File: src/rtl/rom_fetch_pkg.sv
// ----------------------------------------------------------------------------
// rom_fetch_pkg
//
// Shared types for the ROM fetch stage:
//   state_t     fetch sequencer states (IDLE, RUN, HALT)
//   entry_t     one buffered fetch result {data, addr, error} at the
//               default ROM geometry
//   ADDR_WIDTH  default ROM address width
//   DATA_WIDTH  default ROM word width
//   ENTRY_WIDTH packed width of entry_t
// ----------------------------------------------------------------------------
package rom_fetch_pkg;

    localparam int ADDR_WIDTH = 5;
    localparam int DATA_WIDTH = 16;

    typedef enum logic [1:0] {
        IDLE = 2'd0,
        RUN  = 2'd1,
        HALT = 2'd2
    } state_t;

    // Field order matches the flat vector the fetch stage writes into its
    // buffer: data in the top bits, then address, then the error flag.
    typedef struct packed {
        logic [DATA_WIDTH-1:0] data;
        logic [ADDR_WIDTH-1:0] addr;
        logic                  error;
    } entry_t;

    localparam int ENTRY_WIDTH = $bits(entry_t);

endpackage

File: src/rtl/rom_fetch_fifo.sv
// ----------------------------------------------------------------------------
// fetch_fifo
//
// Two-entry synchronous FIFO used to hold fetched ROM words until the
// consumer accepts them. The head entry is presented combinationally so a
// word is visible the cycle after it is pushed.
//
// Ports:
//   clk         clock, rising edge
//   srst        synchronous active-high reset (empties FIFO, zeroes storage)
//   push        write push_data at the tail (ignored when full without pop)
//   push_data   entry to write
//   pop         remove head entry (ignored when empty)
//   flush       discard all entries; dominates push and pop
//   count       number of stored entries (0..2)
//   head_data   oldest entry
//   head_valid  count != 0
// ----------------------------------------------------------------------------
module fetch_fifo
    import rom_fetch_pkg::*;
#(
    parameter int width = ENTRY_WIDTH
) (
    input  logic             clk,
    input  logic             srst,
    input  logic             push,
    input  logic [width-1:0] push_data,
    input  logic             pop,
    input  logic             flush,
    output logic [1:0]       count,
    output logic [width-1:0] head_data,
    output logic             head_valid
);

    logic [width-1:0] mem_reg [2];
    logic             rd_ptr_reg;
    logic             rd_ptr_next;
    logic             wr_ptr_reg;
    logic             wr_ptr_next;
    logic [1:0]       count_reg;
    logic [1:0]       count_next;
    logic             do_push;
    logic             do_pop;

    // A push into a full FIFO is legal only when the head leaves in the same
    // cycle; the write then lands in the slot being vacated, which keeps the
    // order intact because wr_ptr == rd_ptr whenever the FIFO is full.
    assign do_pop  = pop  && (count_reg != 2'd0) && !flush;
    assign do_push = push && ((count_reg != 2'd2) || do_pop) && !flush;

    always_comb begin
        rd_ptr_next = rd_ptr_reg;
        wr_ptr_next = wr_ptr_reg;
        count_next  = count_reg;
        if (flush) begin
            rd_ptr_next = 1'b0;
            wr_ptr_next = 1'b0;
            count_next  = 2'd0;
        end else begin
            if (do_push) begin
                wr_ptr_next = ~wr_ptr_reg;
            end
            if (do_pop) begin
                rd_ptr_next = ~rd_ptr_reg;
            end
            case ({do_push, do_pop})
                2'b10:   count_next = count_reg + 2'd1;
                2'b01:   count_next = count_reg - 2'd1;
                default: count_next = count_reg;
            endcase
        end
    end

    always_ff @(posedge clk) begin
        if (srst) begin
            rd_ptr_reg <= 1'b0;
            wr_ptr_reg <= 1'b0;
            count_reg  <= 2'd0;
        end else begin
            rd_ptr_reg <= rd_ptr_next;
            wr_ptr_reg <= wr_ptr_next;
            count_reg  <= count_next;
        end
    end

    // Storage is cleared on reset so the head outputs read zero until the
    // first word arrives.
    generate
        for (genvar gi = 0; gi < 2; gi++) begin : g_slot
            always_ff @(posedge clk) begin
                if (srst) begin
                    mem_reg[gi] <= '0;
                end else if (do_push && (wr_ptr_reg == 1'(gi))) begin
                    mem_reg[gi] <= push_data;
                end
            end
        end
    endgenerate

    assign count      = count_reg;
    assign head_data  = mem_reg[rd_ptr_reg];
    assign head_valid = (count_reg != 2'd0);

endmodule

File: src/rtl/rom_fetch.sv
// ----------------------------------------------------------------------------
// rom_fetch
//
// Sequential fetch stage in front of a combinational ROM. A program counter
// drives the ROM address; each returned word is captured together with its
// address and error flag into a 2-entry buffer and handed to the decode
// stage over a valid/ready handshake. Back-pressure stalls the counter once
// the buffer is full, so no word is lost or fetched twice.
//
// Ports:
//   clk_i            clock, rising edge
//   rst_i            synchronous active-high reset
//   start_i          start fetching at start_addr_i (IDLE/HALT only)
//   start_addr_i     first fetch address
//   redirect_i       flush buffer and restart at redirect_addr_i (any state)
//   redirect_addr_i  redirect target
//   rom_addr_o       ROM address (the program counter)
//   rom_data_i       ROM word for rom_addr_o, same cycle
//   rom_error_i      ROM error flag for rom_addr_o, same cycle
//   instr_o          head word
//   instr_addr_o     address of head word
//   instr_error_o    ROM error flag captured with head word
//   instr_valid_o    head entry present
//   instr_ready_i    consumer takes the head this cycle
//   busy_o           sequencer in RUN
//   halted_o         sequencer in HALT
// ----------------------------------------------------------------------------
module rom_fetch
    import rom_fetch_pkg::*;
#(
    parameter int addr_width = ADDR_WIDTH,
    parameter int data_width = DATA_WIDTH,
    parameter bit wrap_en    = 1'b0
) (
    input  logic                  clk_i,
    input  logic                  rst_i,
    input  logic                  start_i,
    input  logic [addr_width-1:0] start_addr_i,
    input  logic                  redirect_i,
    input  logic [addr_width-1:0] redirect_addr_i,
    output logic [addr_width-1:0] rom_addr_o,
    input  logic [data_width-1:0] rom_data_i,
    input  logic                  rom_error_i,
    output logic [data_width-1:0] instr_o,
    output logic [addr_width-1:0] instr_addr_o,
    output logic                  instr_error_o,
    output logic                  instr_valid_o,
    input  logic                  instr_ready_i,
    output logic                  busy_o,
    output logic                  halted_o
);

    localparam int entry_width = data_width + addr_width + 1;
    localparam logic [addr_width-1:0] pc_one  = addr_width'(1);
    localparam logic [addr_width-1:0] pc_last = {addr_width{1'b1}};

    state_t                  state_reg;
    state_t                  state_next;
    logic [addr_width-1:0]   pc_reg;
    logic [addr_width-1:0]   pc_next;

    logic                    push;
    logic                    pop;
    logic                    flush;
    logic [1:0]              fifo_count;
    logic                    fifo_room;
    logic [entry_width-1:0]  push_entry;
    logic [entry_width-1:0]  head_entry;
    logic                    head_valid;

    // ------------------------------------------------------------------
    // Entry buffer
    // ------------------------------------------------------------------
    assign push_entry = {rom_data_i, pc_reg, rom_error_i};

    fetch_fifo #(
        .width (entry_width)
    ) u_fifo (
        .clk        (clk_i),
        .srst       (rst_i),
        .push       (push),
        .push_data  (push_entry),
        .pop        (pop),
        .flush      (flush),
        .count      (fifo_count),
        .head_data  (head_entry),
        .head_valid (head_valid)
    );

    assign fifo_room = (fifo_count != 2'd2);

    // A pop in a redirect cycle is still a completed handshake: the flush
    // removes the remaining entries and the consumed word is not replayed.
    assign pop = head_valid && instr_ready_i;

    // ------------------------------------------------------------------
    // Sequencer: next state, next pc, buffer controls
    // ------------------------------------------------------------------
    always_comb begin
        state_next = state_reg;
        pc_next    = pc_reg;
        push       = 1'b0;
        flush      = 1'b0;

        if (redirect_i) begin
            // Redirect beats start and suppresses this cycle's push: the word
            // on the ROM belongs to the abandoned stream.
            flush      = 1'b1;
            pc_next    = redirect_addr_i;
            state_next = RUN;
        end else begin
            case (state_reg)
                IDLE, HALT: begin
                    // Restarting from HALT keeps any undelivered entries.
                    if (start_i) begin
                        pc_next    = start_addr_i;
                        state_next = RUN;
                    end
                end
                RUN: begin
                    // A pop frees a slot in the same cycle, so a full buffer
                    // still accepts a new word while the consumer is taking.
                    push = fifo_room || pop;
                    if (push) begin
                        pc_next = pc_reg + pc_one;
                        if (rom_error_i || (!wrap_en && (pc_reg == pc_last))) begin
                            state_next = HALT;
                        end
                    end
                end
                default: begin
                    state_next = IDLE;
                end
            endcase
        end
    end

    always_ff @(posedge clk_i) begin
        if (rst_i) begin
            state_reg <= IDLE;
            pc_reg    <= '0;
        end else begin
            state_reg <= state_next;
            pc_reg    <= pc_next;
        end
    end

    // ------------------------------------------------------------------
    // Outputs
    // ------------------------------------------------------------------
    assign rom_addr_o    = pc_reg;
    assign instr_o       = head_entry[entry_width-1 -: data_width];
    assign instr_addr_o  = head_entry[addr_width:1];
    assign instr_error_o = head_entry[0];
    assign instr_valid_o = head_valid;
    assign busy_o        = (state_reg == RUN);
    assign halted_o      = (state_reg == HALT);

endmodule
File: config.mk
export PLATFORM = asap7
export DESIGN_NAME = rom_fetch
export DESIGN_NICKNAME = d
export VERILOG_FILES = /design/src/rtl/rom_fetch_pkg.sv /design/src/rtl/rom_fetch_fifo.sv /design/src/rtl/rom_fetch.sv
export SDC_FILE = /design/constraint.sdc
export NUM_CORES = 1
export LEC_CHECK = 0
export BUFFER_PORTS_ARGS = -buffer_cell BUFx2_ASAP7_75t_R
export CAP_MARGIN = 15
export CORE_MARGIN = 1.5
export CORE_UTILIZATION = 51
export CORNER = WC
export DETAILED_ROUTE_END_ITERATION = 10
export PLACE_DENSITY = 0.87
export RECOVER_POWER = 100
export SYNTH_ARGS = -nofsm -noshare
export SYNTH_HDL_FRONTEND = slang
export SYNTH_SLANG_ARGS = --single-unit
File: constraint.sdc
# times in ps, capacitances in fF
create_clock -name clk_i -period 345 [get_ports clk_i]
set_input_delay 69 -clock clk_i [delete_from_list [all_inputs] [get_ports clk_i]]
set_output_delay 69 -clock clk_i [all_outputs]
set_load 2 [all_outputs]
# Word level (Yosys, flattened, before mapping)
# Memory sizes are Yosys's and may differ from the RTL's. A register that Yosys moved wholly into a read port is not among the register bits.
# Cells that the tools add are included.
[totals]
regBits = 11
ram_bits = 44
inputBits = 32
output_inout_bits = 30
memories = 1
[op_classes]
addsub = 3
n_eq_ne = 12
n_mux = 25
bitwise_logic = 4
reduce_logical = 21
[memory_table]
columns = ["name", "words", "word_bits", "read_ports", "rd_ports_with_merged_regs", "wr", "line_no", "text"]
rows = [
  ["u_fifo.mem_reg", 2, 22, 1, 1, 2, "rom_fetch_fifo.sv:35", "logic [width-1:0] mem_reg [2];"],
]
[ops]
columns = ["cell", "count"]
rows = [
  ["$mux 22", 2],
  ["$mux 5", 3],
  ["$mux 1", 14],
  ["$pmux 5 s2", 1],
  ["$reduce_and 3->1", 3],
  ["$pmux 2 s2", 2],
  ["$logic_and 1x1->1", 7],
  ["$mux 2", 3],
  ["$ne 3x2->1 const B", 2],
  ["$reduce_or 2->1", 3],
  ["$add 5x1->5 const B", 1],
  ["$eq 5x5->1 const B", 1],
  ["$eq 2x1->1 const B", 2],
  ["$eq 2x2->1 const B", 2],
  ["$ne 2x1->1 const B", 2],
  ["$ne 2x2->1 const B", 2],
  ["$reduce_bool 2->1", 2],
  ["$logic_or 1x1->1", 3],
  ["$ne 3x3->1 const B", 1],
  ["$reduce_bool 3->1", 1],
  ["$add 2x1->2 const B", 1],
  ["$logic_not 2->1", 1],
  ["$not 1->1", 2],
  ["$or 1x1->1", 2],
  ["2 further kinds", 2],
]

# Longest topological paths before layout
# Gate-level depths: netlist of the first run.
[depth]
ltp_word = 12
mapped_depth = 7
ltp_nobuf = 5

# By module
# From an unflattened synthesis of the first run, not the netlist that was laid out.
[hier_totals]
hier_cells = 399
area_unflattened_um2 = 50.141
[modules_own_cells]
columns = ["module", "instances", "cells_per_inst", "area_per_inst_um2", "seq_area_each_um2"]
rows = [
  ["fetch_fifo", 1, 322, 40.503, 14.288],
  ["rom_fetch", 1, 77, 9.637, 2.041],
]

# Worst setup path before layout of the first run
# OpenSTA, ideal clock, no wires.
[synth_timing]
path_kind = "register -> register"
start = "reg state_reg[0]"
end = "mem u_fifo.mem_reg[1][5] (netlist name)"
setup_ps = 27.3
arrival_time_ps = 365.3
required_ps = 317.7
slack_ps = -47.6
path_stages_with_launch = 7
path_buffers = 2
period_less_slack_ps = 392.6
cell_sequence = "DFFHQNx1 INVx2 AND3x1 AND4x2 BUFx3 AO32x1 BUFx3"
[synth_lines]
columns = ["element", "line_no", "text"]
rows = [
  ["start: declaration", "rom_fetch.sv:57", "state_t state_reg;"],
  ["start signal: assignment", "rom_fetch.sv:143", "state_reg <= state_next;"],
  ["end: declaration", "rom_fetch_fifo.sv:35", ""],
]

==> flow_summary.rst, run 1 <==
.. list-table::
   :header-rows: 1

   * - Metric
     - Value
   * - Placed Instance Area
     - 45.9 um^2
   * - Critical path capture point type
     - primary output
   * - Count of TritonRoute iterations in the first routing pass
     - 4
   * - Number of vias after detailed routing
     - 3275
   * - Crit path time final
     - 422 ps
   * - Maximum number of pins on one net before global-route repair
     - 37
   * - Min Hold Slack
     - 22.1 ps
   * - Max Cap Violations
     - 0
   * - Total core area
     - 77.4 um^2
   * - Setup crit start kind
     - register
   * - Post-synthesis cell type with the largest combined area
     - DFFHQNx1_ASAP7_75t_R
   * - M4 routing resource usage after global routing
     - 2.81%
   * - Actual transition at the worst max-transition pin
     - 101 ps
   * - Top Usage Layer GRT
     - M3
   * - Routability Congestion
     - 0.512
   * - Violated checks
     - negative setup slack
   * - Leakage power summed over all cells
     - 700 nW
   * - Net Sw Power
     - 80.2 uW
   * - CTS tree
     - built
   * - Overall die area
     - 144 um^2
   * - Net count of the mapped netlist
     - 349
   * - Initial core utilization
     - 53.5%
   * - Area of combinational cells with multiple inputs
     - 20.3 um^2
   * - RSZ-0062 raised after global routing
     - true
   * - Synthesized flop and latch total
     - 56
   * - Wirelength per Cell
     - 1.91 um
   * - Post-placement setup slack
     - -3.37 ps
   * - M2 Usage GRT
     - 15.0%
   * - Fill count
     - 367
   * - Arr. time, crit path
     - 353 ps
   * - Cell variety after synth
     - 36
   * - Run status
     - finished, violations left
   * - Part of the power in registers
     - 55.7%
   * - Flip-flop count of the largest register after layout
     - 44
   * - Clock network power share
     - 20.8%
   * - Number of antenna-violating nets in the routed design
     - 0
   * - Global-route wire length before repair
     - 1400 um
   * - Part of the Yosys area used for sequential elements
     - 39.4%
   * - Internal power
     - 208 uW
   * - Logic gate share of total power
     - 23.4%
   * - Clk Tree Root Cell
     - BUFx2_ASAP7_75t_R
   * - Worst path setup slack after routing
     - -76.8 ps
   * - Maximum fanout encountered on the critical timing path
     - 36
   * - Width of the die
     - 12.0 um
   * - Synth Warn #
     - 1
   * - Number of sinks on the clock net
     - 56
   * - Congestion Overflow GR
     - 0
   * - Final antenna diode count
     - 0
   * - Final Hold Fails
     - 0
   * - Most common library cell in the layout ignoring fill and taps
     - BUFx2_ASAP7_75t_R
   * - Total Routed Length
     - 917 um
   * - Setup-failing EPs final
     - 69
   * - Sw Share
     - 27.8%
   * - Required time at the worst-slack endpoint
     - 276 ps
   * - Detail Placement HPWL
     - 617 um
   * - Clk buf depth
     - 2
   * - M3 capacity usage during global routing
     - 15.2%
   * - Share of post-route cells with drive strength above 1
     - 54.3%
   * - Power density over cell area
     - 5560 nW/um^2
   * - Part of the cycle the worst path needs
     - 122%
   * - Number of global-route vias before repair
     - 3002
   * - Worst-path clk slew
     - 78 ps
   * - Commonest cells after routing, fill and taps aside
     - 104 x BUFx2_ASAP7_75t_R, 55 x DFFHQNx1_ASAP7_75t_R, 46 x INVx1_ASAP7_75t_R
   * - Path class of the lowest-slack min-delay path
     - input pin to register
   * - Summed instance area of the synthesized netlist
     - 41.4 um^2
   * - Highest clock rate
     - 2.37 GHz
   * - Total number of nets in the final design
     - 448
   * - Clock insertion delay at the later pin of the skew report
     - 88 ps
   * - Number of input and output port buffers inserted
     - 61
   * - Site row count
     - 32
   * - Overall track demand over capacity in global routing
     - 7.14%
   * - Gate count of the mapped netlist
     - 317
   * - Area taken by flip-flops and latches
     - 16.3 um^2
   * - Final Power
     - 289 uW
   * - Die Ht
     - 12.0 um
   * - Critical Setup Path Class
     - register to primary output
   * - Max-slew violations
     - 0
   * - Average cell area after synthesis
     - 0.131 um^2
   * - Proportion of netlist area held by the largest area contributor
     - 39.4%
   * - Number of remaining DRC errors
     - 0
   * - Number of top-level pins
     - 62
   * - Leading cell types by total area after synthesis
     - DFFHQNx1_ASAP7_75t_R 39%, OA21x2_ASAP7_75t_R 7.9%, AO32x1_ASAP7_75t_R 6.2%
   * - Layout Area Growth over Synthesis
     - 25.3%
   * - Cts bufs inserted
     - 5
   * - Peak supply drop
     - 0.00206 V
   * - Final std cell area, no fill
     - 51.9 um^2
   * - Clock skew
     - 9.82 ps
   * - Number of vias per cell after detailed routing
     - 6.82
   * - Number of H-tree levels
     - 2
   * - Initial DRC count
     - 72
   * - Max transition margin
     - 68.5%
==> layer usage <==
metal	vias up	wire, um	share of wire [%]
M1	1294	-	-
M2	1715	311	34
M3	229	465	51
M4	37	118	13
M5	0	22	2.4
M6	0	0	0
M7	-	0	0
==> kinds of logic (layout without fill, tap and decap cells) <==
kind of cell              after synthesis  in the layout  share of synthesized area [%]
DFF                                    56             56                           39.4
and+or+nand+nor                        54             62                           11.7
xor gates and xnor gates                2              2                          0.775
AOI/OAI and AO/OA                     107            108                           32.6
buffers and inverters                  98            188                           15.4
==> repair_timing <==
| action | CTS | global route |
|---|---|---|
| hold buffers | 15 | 2 |
| setup buffers | 15 | 9 |
| resized for setup | 30 | 27 |
| cloned | 4 | 5 |
| endpoints found under the hold margin | 26 | 3 |
| pin swaps | 28 | 13 |
| setup endpoints to repair | 74 | 78 |
==> worst max-delay path, stage by stage (launching register included) <==
cell and delay [ps]:
DFFHQNx2_ASAP7_75t_R 118, BUFx16f_ASAP7_75t_R 49, NAND2x1_ASAP7_75t_R 24, OA21x2_ASAP7_75t_R 34
BUFx2_ASAP7_75t_R 31
==> per-stage QoR <==
stage	utilization (%)	TNS, ps	std cells
2_1_floorplan	-	-653	317
3_3_place_gp	59.3	-0.852	423
3_5_place_dp	59.3	-47.3	423
4_1_cts	64.5	-1898	464
5_1_grt	67.0	-4153	480
6_report	67.0	-3019	480
==> power by group through the flow <==
stage	logic [mW]	registers, mW	clock network (mW)
5_1_grt	0.0707	0.161	0.0635
3_5_place_dp	0.0546	0.167	0
3_3_place_gp	0.0538	0.167	0
6_report	0.0676	0.161	0.0601
4_1_cts	0.0632	0.161	0.0595
2_1_floorplan	0.0389	0.167	0
==> layout make-up <==
cell class	instances	area share, %
clock buffer	5	0.703
clock inverter	2	0.281
inverter	54	4.86
multi-input combinational	172	39.1
sequential	56	31.5
tap	64	3.60
timing repair buffer	127	20.0
==> Yosys cell counts, drive strengths merged <==
master	count
OR4	3
OR2	1
AO211	1
DFFHQN	56
OA211	7
OAI21	3
INV	54
BUF	44
AND4	4
OA31	3
XNOR2	2
AOI21	3
AND2	1
AND3	8
AO31	5
NOR2	5
OAI22	6
AOI211	1
AO21	6
AO33	1
OA21	32
AO22	16
AO32	22
NAND2	27
OR3	5
AO221	1
==> path summary, 6_finish.rpt <==
path / from / cells after the start / to / slack (ps)
worst max register to register: state_reg[0] / 5 / u_fifo.mem_reg[0][11] / -37
worst min-delay path: rom_data_i[0] / 3 / u_fifo.mem_reg[1][6] / 22
worst max-delay path: register / 4 / instr_o[10] / -77
worst min register to register: u_fifo.mem_reg[0][2] / 1 / u_fifo.mem_reg[0][2] / 79
(Power assumes the default switching activity.)
==> run 2: changes to the inputs <==
Settings changed: PLACE_DENSITY 0.87 to 0.76.
Clock period 345 ps to 530 ps, I/O delays scaled along.
==> run 2 against run 1 <==
Against the previous run: the flow now finishes without violations; combinational power is 53% lower; via count is 13% lower; cell count is 14% lower; register-to-register slack better by 100 ps; first-iteration DRC count is 42% lower; core utilization is 8.5 points lower; largest power group unchanged.
==> flow_summary.rst, run 2 (synthesis gave the netlist of run 1 again) <==
.. list-table::
   :header-rows: 1

   * - Metric
     - Value
   * - Max-slew violations
     - 0 (unchanged)
   * - Leakage power summed over all cells
     - 555 nW (-21%)
   * - Crit path time final
     - 502 ps
   * - Setup crit start kind
     - register
   * - Number of global-route vias before repair
     - 2686 (-11%)
   * - Total core area
     - 77.4 um^2 (unchanged)
   * - Final Power
     - 181 uW (-37%)
   * - Area of combinational cells with multiple inputs
     - 18.7 um^2 (-7.6%)
   * - Detail Placement HPWL
     - 560 um (-9.1%)
   * - Path class of the lowest-slack min-delay path
     - input pin to register
   * - Arr. time, crit path
     - 396 ps (+43 ps)
   * - Overall track demand over capacity in global routing
     - 6.20% (-0.93 points)
   * - Actual transition at the worst max-transition pin
     - 225 ps (+124 ps)
   * - Clk Tree Root Cell
     - BUFx2_ASAP7_75t_R
   * - Area taken by flip-flops and latches
     - 16.3 um^2 (unchanged)
   * - Global-route wire length before repair
     - 1230 um (-12%)
   * - Part of the cycle the worst path needs
     - 94.7%
   * - Number of instances in the placed design
     - 402 (-5.0%)
   * - Post-placement setup slack
     - 86.6 ps (+89.9 ps)
   * - Number of top-level pins
     - 62 (unchanged)
   * - Wirelength per Cell
     - 1.81 um (-5.0%)
   * - Number of input and output port buffers inserted
     - 61 (unchanged)
   * - Maximum fanout encountered on the critical timing path
     - 10 (-72%)
   * - Routability Congestion
     - 0.512 (about the same)
   * - RSZ-0062 raised after global routing
     - false
   * - Critical Setup Path Class
     - register to primary output
   * - Count of TritonRoute iterations in the first routing pass
     - 3 (-1)
   * - Total Routed Length
     - 751 um (-18%)
   * - Width of the die
     - 12.0 um (unchanged)
   * - Clock insertion delay at the later pin of the skew report
     - 90 ps (+2 ps)
   * - Max transition margin
     - 29.8% (-39 points)
   * - Clock skew
     - 11.6 ps (+1.74 ps)
   * - Non-filler instance count after layout
     - 414 (-14%)
   * - Layout Area Growth over Synthesis
     - 9.33%
   * - Power density over cell area
     - 3990 nW/um^2 (-28%)
   * - Clk buf depth
     - 2 (unchanged)
   * - Fill count
     - 417 (+14%)
   * - Share of post-route cells with drive strength above 1
     - 41.7% (-13 points)
   * - Required time at the worst-slack endpoint
     - 424 ps (+148 ps)
   * - Commonest cells after routing, fill and taps aside
     - 73 x BUFx2_ASAP7_75t_R, 55 x DFFHQNx1_ASAP7_75t_R, 51 x INVx1_ASAP7_75t_R
   * - Initial DRC count
     - 42 (-42%)
   * - Number of vias per cell after detailed routing
     - 6.86 (+0.61%)
   * - Number of H-tree levels
     - 2 (unchanged)
   * - Number of remaining DRC errors
     - 0 (unchanged)
   * - Initial core utilization
     - 53.5% (unchanged)
   * - Max Cap Violations
     - 0 (unchanged)
   * - CTS tree
     - built
   * - Number of vias after detailed routing
     - 2842 (-13%)
   * - Congestion Overflow GR
     - 0 (unchanged)
   * - Critical path capture point type
     - primary output
   * - Peak supply drop
     - 0.00114 V (-45%)
   * - Most common library cell in the layout ignoring fill and taps
     - BUFx2_ASAP7_75t_R
   * - Number of antenna-violating nets in the routed design
     - 0 (unchanged)
   * - Highest clock rate
     - 1.99 GHz
   * - Cts bufs inserted
     - 5 (unchanged)
   * - Worst-path clk slew
     - 86 ps (+8 ps)
   * - Final Hold Fails
     - 0 (unchanged)
   * - Die Ht
     - 12.0 um (unchanged)
   * - Site row count
     - 32 (unchanged)
   * - Worst path setup slack after routing
     - 28.0 ps (+105 ps)
   * - Run status
     - complete, no violations
   * - Maximum number of pins on one net before global-route repair
     - 24 (-35%)
   * - Overall die area
     - 144 um^2 (unchanged)
   * - Total number of nets in the final design
     - 381 (-15%)
   * - Sum Neg Setup Slack
     - 0 ps (+3019 ps)
   * - Final antenna diode count
     - 0 (unchanged)
   * - Number of sinks on the clock net
     - 56 (unchanged)
   * - Setup-failing EPs final
     - 0 (-100%)
   * - Flip-flop count of the largest register after layout
     - 44 (unchanged)
run 2: worst paths after layout:
| kind | from | endpoint | slack (ps) | depth (start not counted) |
|---|---|---|---|---|
| setup / recovery | state_reg[1] | busy_o | 28 | 3 |
| hold / removal | rom_data_i[7] | u_fifo.mem_reg[0][13] | 29 | 2 |
| setup reg to reg | u_fifo.count[1] | u_fifo.mem_reg[1][20] | 63 | 4 |
| hold reg to reg | u_fifo.mem_reg[0][3] | u_fifo.mem_reg[0][3] | 79 | 1 |
run 2: cell type report:
| class | instances | share of cell area (%) |
|---|---|---|
| clock buffers | 5 | 0.805 |
| well taps | 64 | 4.12 |
| inverters | 54 | 5.41 |
| clock inverters | 3 | 1.03 |
| multi-input cells | 163 | 41.4 |
| flip-flops and latches | 56 | 36.1 |
| repair buffers | 69 | 11.1 |
run 2: layer usage:
layer | wire, um | up-vias | track usage (%)
M7 | 0 | - | 0
M1 | - | 1138 | -
M5 | 21 | 0 | 1.53
M3 | 355 | 129 | 12.2
M4 | 64 | 29 | 2.57
M2 | 310 | 1546 | 13.9
M6 | 0 | 0 | 0
run 2: worst max-delay path, cell delays in order, from the launching register on:
cell and delay (ps):
DFFHQNx1_ASAP7_75t_R 153, NAND2x2_ASAP7_75t_R 68, INVx1_ASAP7_75t_R 40, BUFx2_ASAP7_75t_R 43
run 2: power by group:
part	total, mW	switching, mW	internal (mW)	leakage [nW]
clock	0.0425	0.0320	0.0105	8.73
combinational	0.0316	0.0149	0.0163	400
sequential	0.107	0.00384	0.103	145
run 2: metrics by stage:
stage | util (%) | hold WS [ps] | instance area [um^2]
3_3_place_gp | 57.0 | 80.7 | 44.2
3_5_place_dp | 57.0 | 81.5 | 44.2
2_1_floorplan | - | 78.2 | 41.4
5_1_grt | 58.5 | 21.4 | 45.3
6_report | 58.5 | 29.4 | 45.3
4_1_cts | 58.2 | 27.3 | 45.1
run 2: what timing repair did:
action | CTS | global route
setup buffers | 0 | 4
pin swaps | 0 | 0
endpoints found under the setup margin | 1 | 15
resized for setup | 1 | 0
hold buffers | 0 | 0
==> run 3: changes to the inputs <==
Settings changed: CTS_CLUSTER_DIAMETER set to 5, GPL_TIMING_DRIVEN set to 0, PLACE_DENSITY 0.76 to 0.74, SYNTH_HIERARCHICAL set to 1, SYNTH_MINIMUM_KEEP_SIZE set to 0.
==> run 3 against run 2 <==
Against the previous run: core utilization up 2.2 points; setup slack worse by 9.9 ps; hold slack better by 18 ps; synthesized cell count up 26%; clock skew down 1.3 ps.
==> flow_summary.rst, run 3 <==
.. list-table::
   :header-rows: 1

   * - Metric
     - Value
   * - Startpoint of the lowest-slack register-to-register path
     - u_fifo/count[0]
   * - Average cell area after synthesis
     - 0.126 um^2 (-3.8%)
   * - Max-slew violations
     - 0 (unchanged)
   * - Number of H-tree levels
     - 2 (unchanged)
   * - Logic gate share of total power
     - 21.4% (+3.9 points)
   * - Cts bufs inserted
     - 5 (unchanged)
   * - Synth Warn #
     - 33 (+32)
   * - Wirelength per Cell
     - 1.72 um (-5.0%)
   * - Peak supply drop
     - 0.00177 V (+55%)
   * - Overall track demand over capacity in global routing
     - 6.94% (+0.74 points)
   * - Adder-cell share of the synthesized area
     - 0% (unchanged)
   * - Most common library cell in the layout ignoring fill and taps
     - BUFx2_ASAP7_75t_R
   * - Critical Setup Path Class
     - register to register
   * - Initial core utilization
     - 52.2% (-1.3 points)
   * - Crit path time final
     - 512 ps (+9.94 ps)
   * - Number of antenna-violating nets in the routed design
     - 0 (unchanged)
   * - Flip-flop cell with the highest count after synthesis
     - DFFHQNx1_ASAP7_75t_R
   * - Required time at the worst-slack endpoint
     - 606 ps (+182 ps)
   * - Dominant combinational cell family by area after synthesis
     - compound AO/OA/AOI/OAI gates
   * - Maximum fanout encountered on the critical timing path
     - 10 (unchanged)
   * - Initial DRC count
     - 70 (+67%)
   * - Number of input and output port buffers inserted
     - 61 (unchanged)
   * - Die Ht
     - 12.9 um (+7.5%)
   * - Post-synthesis cell type with the largest combined area
     - DFFHQNx1_ASAP7_75t_R
   * - Number of buffers and inverters on the critical path
     - 7 (+5)
   * - Number of top-level pins
     - 62 (unchanged)
   * - Worst-path clk slew
     - 79 ps (-7 ps)
   * - Global-route wire length before repair
     - 1520 um (+24%)
   * - CTS tree
     - built
   * - Path class of the lowest-slack min-delay path
     - input pin to register
   * - Congestion Overflow GR
     - 0 (unchanged)
   * - Net count of the mapped netlist
     - 431 (+23%)
   * - Total core area
     - 96.1 um^2 (+24%)
   * - Family with the most delay on the worst path
     - buffers and inverters
   * - Part of the Yosys area used for sequential elements
     - 32.6% (-6.9 points)
   * - Run status
     - complete, no violations
   * - Part of the cycle the worst path needs
     - 96.6% (+1.9 points)
   * - Hold path startpoint
     - rst_i
   * - RSZ-0062 raised after global routing
     - false
   * - Xor/xnor share of the synthesized area
     - 1.28% (+0.50 points)
   * - Internal power
     - 158 uW (+22%)
   * - Number of instances in the placed design
     - 532 (+32%)
   * - Sw Share
     - 25.6% (-2.4 points)
   * - Leakage power summed over all cells
     - 962 nW (+73%)
   * - Leading cell types by total area after synthesis
     - DFFHQNx1_ASAP7_75t_R 33%, OA211x2_ASAP7_75t_R 12%, BUFx6f_ASAP7_75t_R 9.9%
   * - Stage delay of the slowest cell on the critical path
     - 117 ps (-36 ps)
   * - Setup-failing EPs final
     - 0 (unchanged)
   * - Total number of nets in the final design
     - 505 (+33%)
   * - Power density over cell area
     - 3660 nW/um^2 (-8.3%)
   * - Summed instance area of the synthesized netlist
     - 50.1 um^2 (+21%)
   * - Clk buf depth
     - 2 (unchanged)
   * - Layout Area Growth over Synthesis
     - 16.3%
   * - Site row count
     - 36 (+13%)
   * - Register-to-register setup slack
     - 18 ps (-45 ps)
   * - Final Power
     - 213 uW (+18%)
   * - Maximum number of pins on one net before global-route repair
     - 18 (-25%)
   * - Overall die area
     - 167 um^2 (+16%)
   * - Detail Placement HPWL
     - 708 um (+26%)
   * - Post-synthesis compound-gate area fraction
     - 32.1% (-0.51 points)
   * - Synthesized flop and latch total
     - 56 (unchanged)
   * - Gate count of the mapped netlist
     - 399 (+26%)
   * - Flip-flop count of the largest register after layout
     - 44 (unchanged)
   * - Cell chain of the critical path
     - BUFx6f > INVx4 > INVx1 > AND3x4 > OR3x1 > INVx2 > OA31x2 > BUFx12f > BUFx12f > AO21x1 > OA211x2 > BUFx6f
   * - Clock insertion delay at the later pin of the skew report
     - 90 ps (about the same)
   * - Max Cap Violations
     - 0 (unchanged)
   * - Arr. time, crit path
     - 588 ps (+192 ps)
   * - Clock network power share
     - 28.9% (+5.4 points)
   * - Setup crit start kind
     - register
   * - Number of global-route vias before repair
     - 3306 (+23%)
   * - Number of remaining DRC errors
     - 0 (unchanged)
   * - Total Routed Length
     - 941 um (+25%)
   * - Actual transition at the worst max-transition pin
     - 101 ps (-124 ps)
   * - Cell variety after synth
     - 33 (-8.3%)
   * - Critical path capture point type
     - register
   * - Hold EP
     - state_reg[0]
   * - Clk Tree Root Cell
     - BUFx2_ASAP7_75t_R
   * - Final Hold Fails
     - 0 (unchanged)
   * - Reg-to-Reg End
     - u_fifo/mem_reg[1][16]
   * - Cell types with the highest counts after synthesis
     - 60 x INVx1_ASAP7_75t_R, 56 x DFFHQNx1_ASAP7_75t_R, 50 x OA211x2_ASAP7_75t_R
   * - Number of vias after detailed routing
     - 3464 (+22%)
   * - Share of post-route cells with drive strength above 1
     - 53.6% (+12 points)
   * - Max transition margin
     - 68.5% (+39 points)
   * - Count of TritonRoute iterations in the first routing pass
     - 4 (+1)
   * - Number of sinks on the clock net
     - 56 (unchanged)
   * - Non-filler instance count after layout
     - 546 (+32%)
   * - Net Sw Power
     - 54.7 uW (+7.8%)
   * - Min Hold Slack
     - 47.7 ps (+18.3 ps)
   * - Proportion of netlist area held by the largest area contributor
     - 32.6% (-6.9 points)
   * - Final antenna diode count
     - 0 (unchanged)
   * - Number of vias per cell after detailed routing
     - 6.34 (-7.6%)
   * - Clock skew
     - 10.3 ps (-1.28 ps)
   * - Number of hold buffers added after CTS
     - 0 (unchanged)
   * - Basic-gate share of the synthesized area counting and, or, nand and nor cells
     - 10.7% (-1.1 points)
   * - Commonest cells after routing, fill and taps aside
     - 101 x BUFx2_ASAP7_75t_R, 60 x INVx1_ASAP7_75t_R, 56 x DFFHQNx1_ASAP7_75t_R
   * - Cell type of the slowest stage on the worst timing path
     - DFFHQNx1_ASAP7_75t_R
   * - Number of cells on the worst reg-to-reg path
     - 12 (+8)
   * - Share of flip-flops with an asynchronous set or reset
     - 0% (unchanged)
   * - Routability Congestion
     - 0.527 (+2.9%)
   * - Cell depth of the worst min-delay path
     - 3 (+1)
   * - Part of the power in registers
     - 49.6% (-9.4 points)
   * - Utilization after layout
     - 60.7% (+2.2 points)
   * - Most common cell in the synthesized netlist
     - INVx1_ASAP7_75t_R
   * - Highest clock rate
     - 1.95 GHz (-1.9%)
   * - Width of the die
     - 12.9 um (+7.5%)
## run 3: cell count changes after synthesis, moves of 6 or more
cell	before	now
AO22x2_ASAP7_75t_R	10	0
BUFx3_ASAP7_75t_R	24	17
AO22x1_ASAP7_75t_R	6	0
AO21x1_ASAP7_75t_R	6	46
OAI22x1_ASAP7_75t_R	6	0
BUFx6f_ASAP7_75t_R	2	34
INVx1_ASAP7_75t_R	51	60
AO32x1_ASAP7_75t_R	22	1
OA211x2_ASAP7_75t_R	7	50
## run 3: worst max-delay path by stage
stage,end,slack (ps),cells after the start,startpoint
after detailed placement,u_fifo/mem_reg[0][14],-21,11,u_fifo/count[0]
after floorplan,u_fifo/mem_reg[0][12],4,11,u_fifo/count[0]
final,u_fifo/mem_reg[1][16],18,12,u_fifo/count[0]
after global placement,u_fifo/mem_reg[0][18],-17,11,u_fifo/count[0]
after global routing,u_fifo/mem_reg[1][16],5,12,u_fifo/count[0]
after CTS,u_fifo/mem_reg[0][9],0.6,12,u_fifo/count[1]
## run 3: cell type report
class | count | area, um^2
fillers | 569 | 37.8
multi-input cells | 207 | 22.3
flip-flops and latches | 56 | 16.3
plain buffers | 73 | 8.56
repair buffers | 67 | 5.03
inverters | 63 | 2.86
well taps | 72 | 2.10
clock buffers | 7 | 1.01
clock inverters | 1 | 0.0729
## run 3: per-layer routing
layer | global-route usage [%] | wire length [um]
M6 | 0 | 0
M2 | 15.2 | 379
M5 | 1.87 | 33
M7 | 0 | 0
M3 | 14.2 | 452
M4 | 2.47 | 76
## run 3: kinds of logic after synthesis
group / after synthesis
xor+xnor: 4
buf+inv: 136
simple gates: 58
compound gates: 145
flops: 56
## run 3: repair_timing
action | in CTS | in global routing
setup endpoints to repair | 42 | 42
gates resized for setup | 7 | 0
endpoints found under the hold margin | 0 | 0
pin swaps | 0 | 0
setup buffers | 3 | 3
## run 3: power groups by stage
stage | sequential (mW) | combinational (mW) | clock [mW]
after floorplan | 0.109 | 0.0352 | 0
after global placement | 0.110 | 0.0452 | 0
after detailed placement | 0.110 | 0.0455 | 0
after CTS | 0.106 | 0.0464 | 0.0619
after global routing | 0.106 | 0.0480 | 0.0647
final | 0.106 | 0.0457 | 0.0617
## run 3: through the flow
| step | instance area (um^2) | worst slack (ps) | TNS [ps] |
|---|---|---|---|
| 2_1_floorplan | 50.2 | 3.93 | 0 |
| 5_1_grt | 58.3 | 5.36 | 0 |
| 4_1_cts | 58.5 | 0.609 | 0 |
| 3_3_place_gp | 56.8 | -17.0 | -360 |
| 3_5_place_dp | 56.8 | -20.6 | -492 |
| 6_report | 58.3 | 18.0 | 0 |
## run 3: worst min-delay path, stage by stage
cell and delay, ps:
BUFx2_ASAP7_75t_R 25, BUFx6f_ASAP7_75t_R 29, AOI21x1_ASAP7_75t_R 12
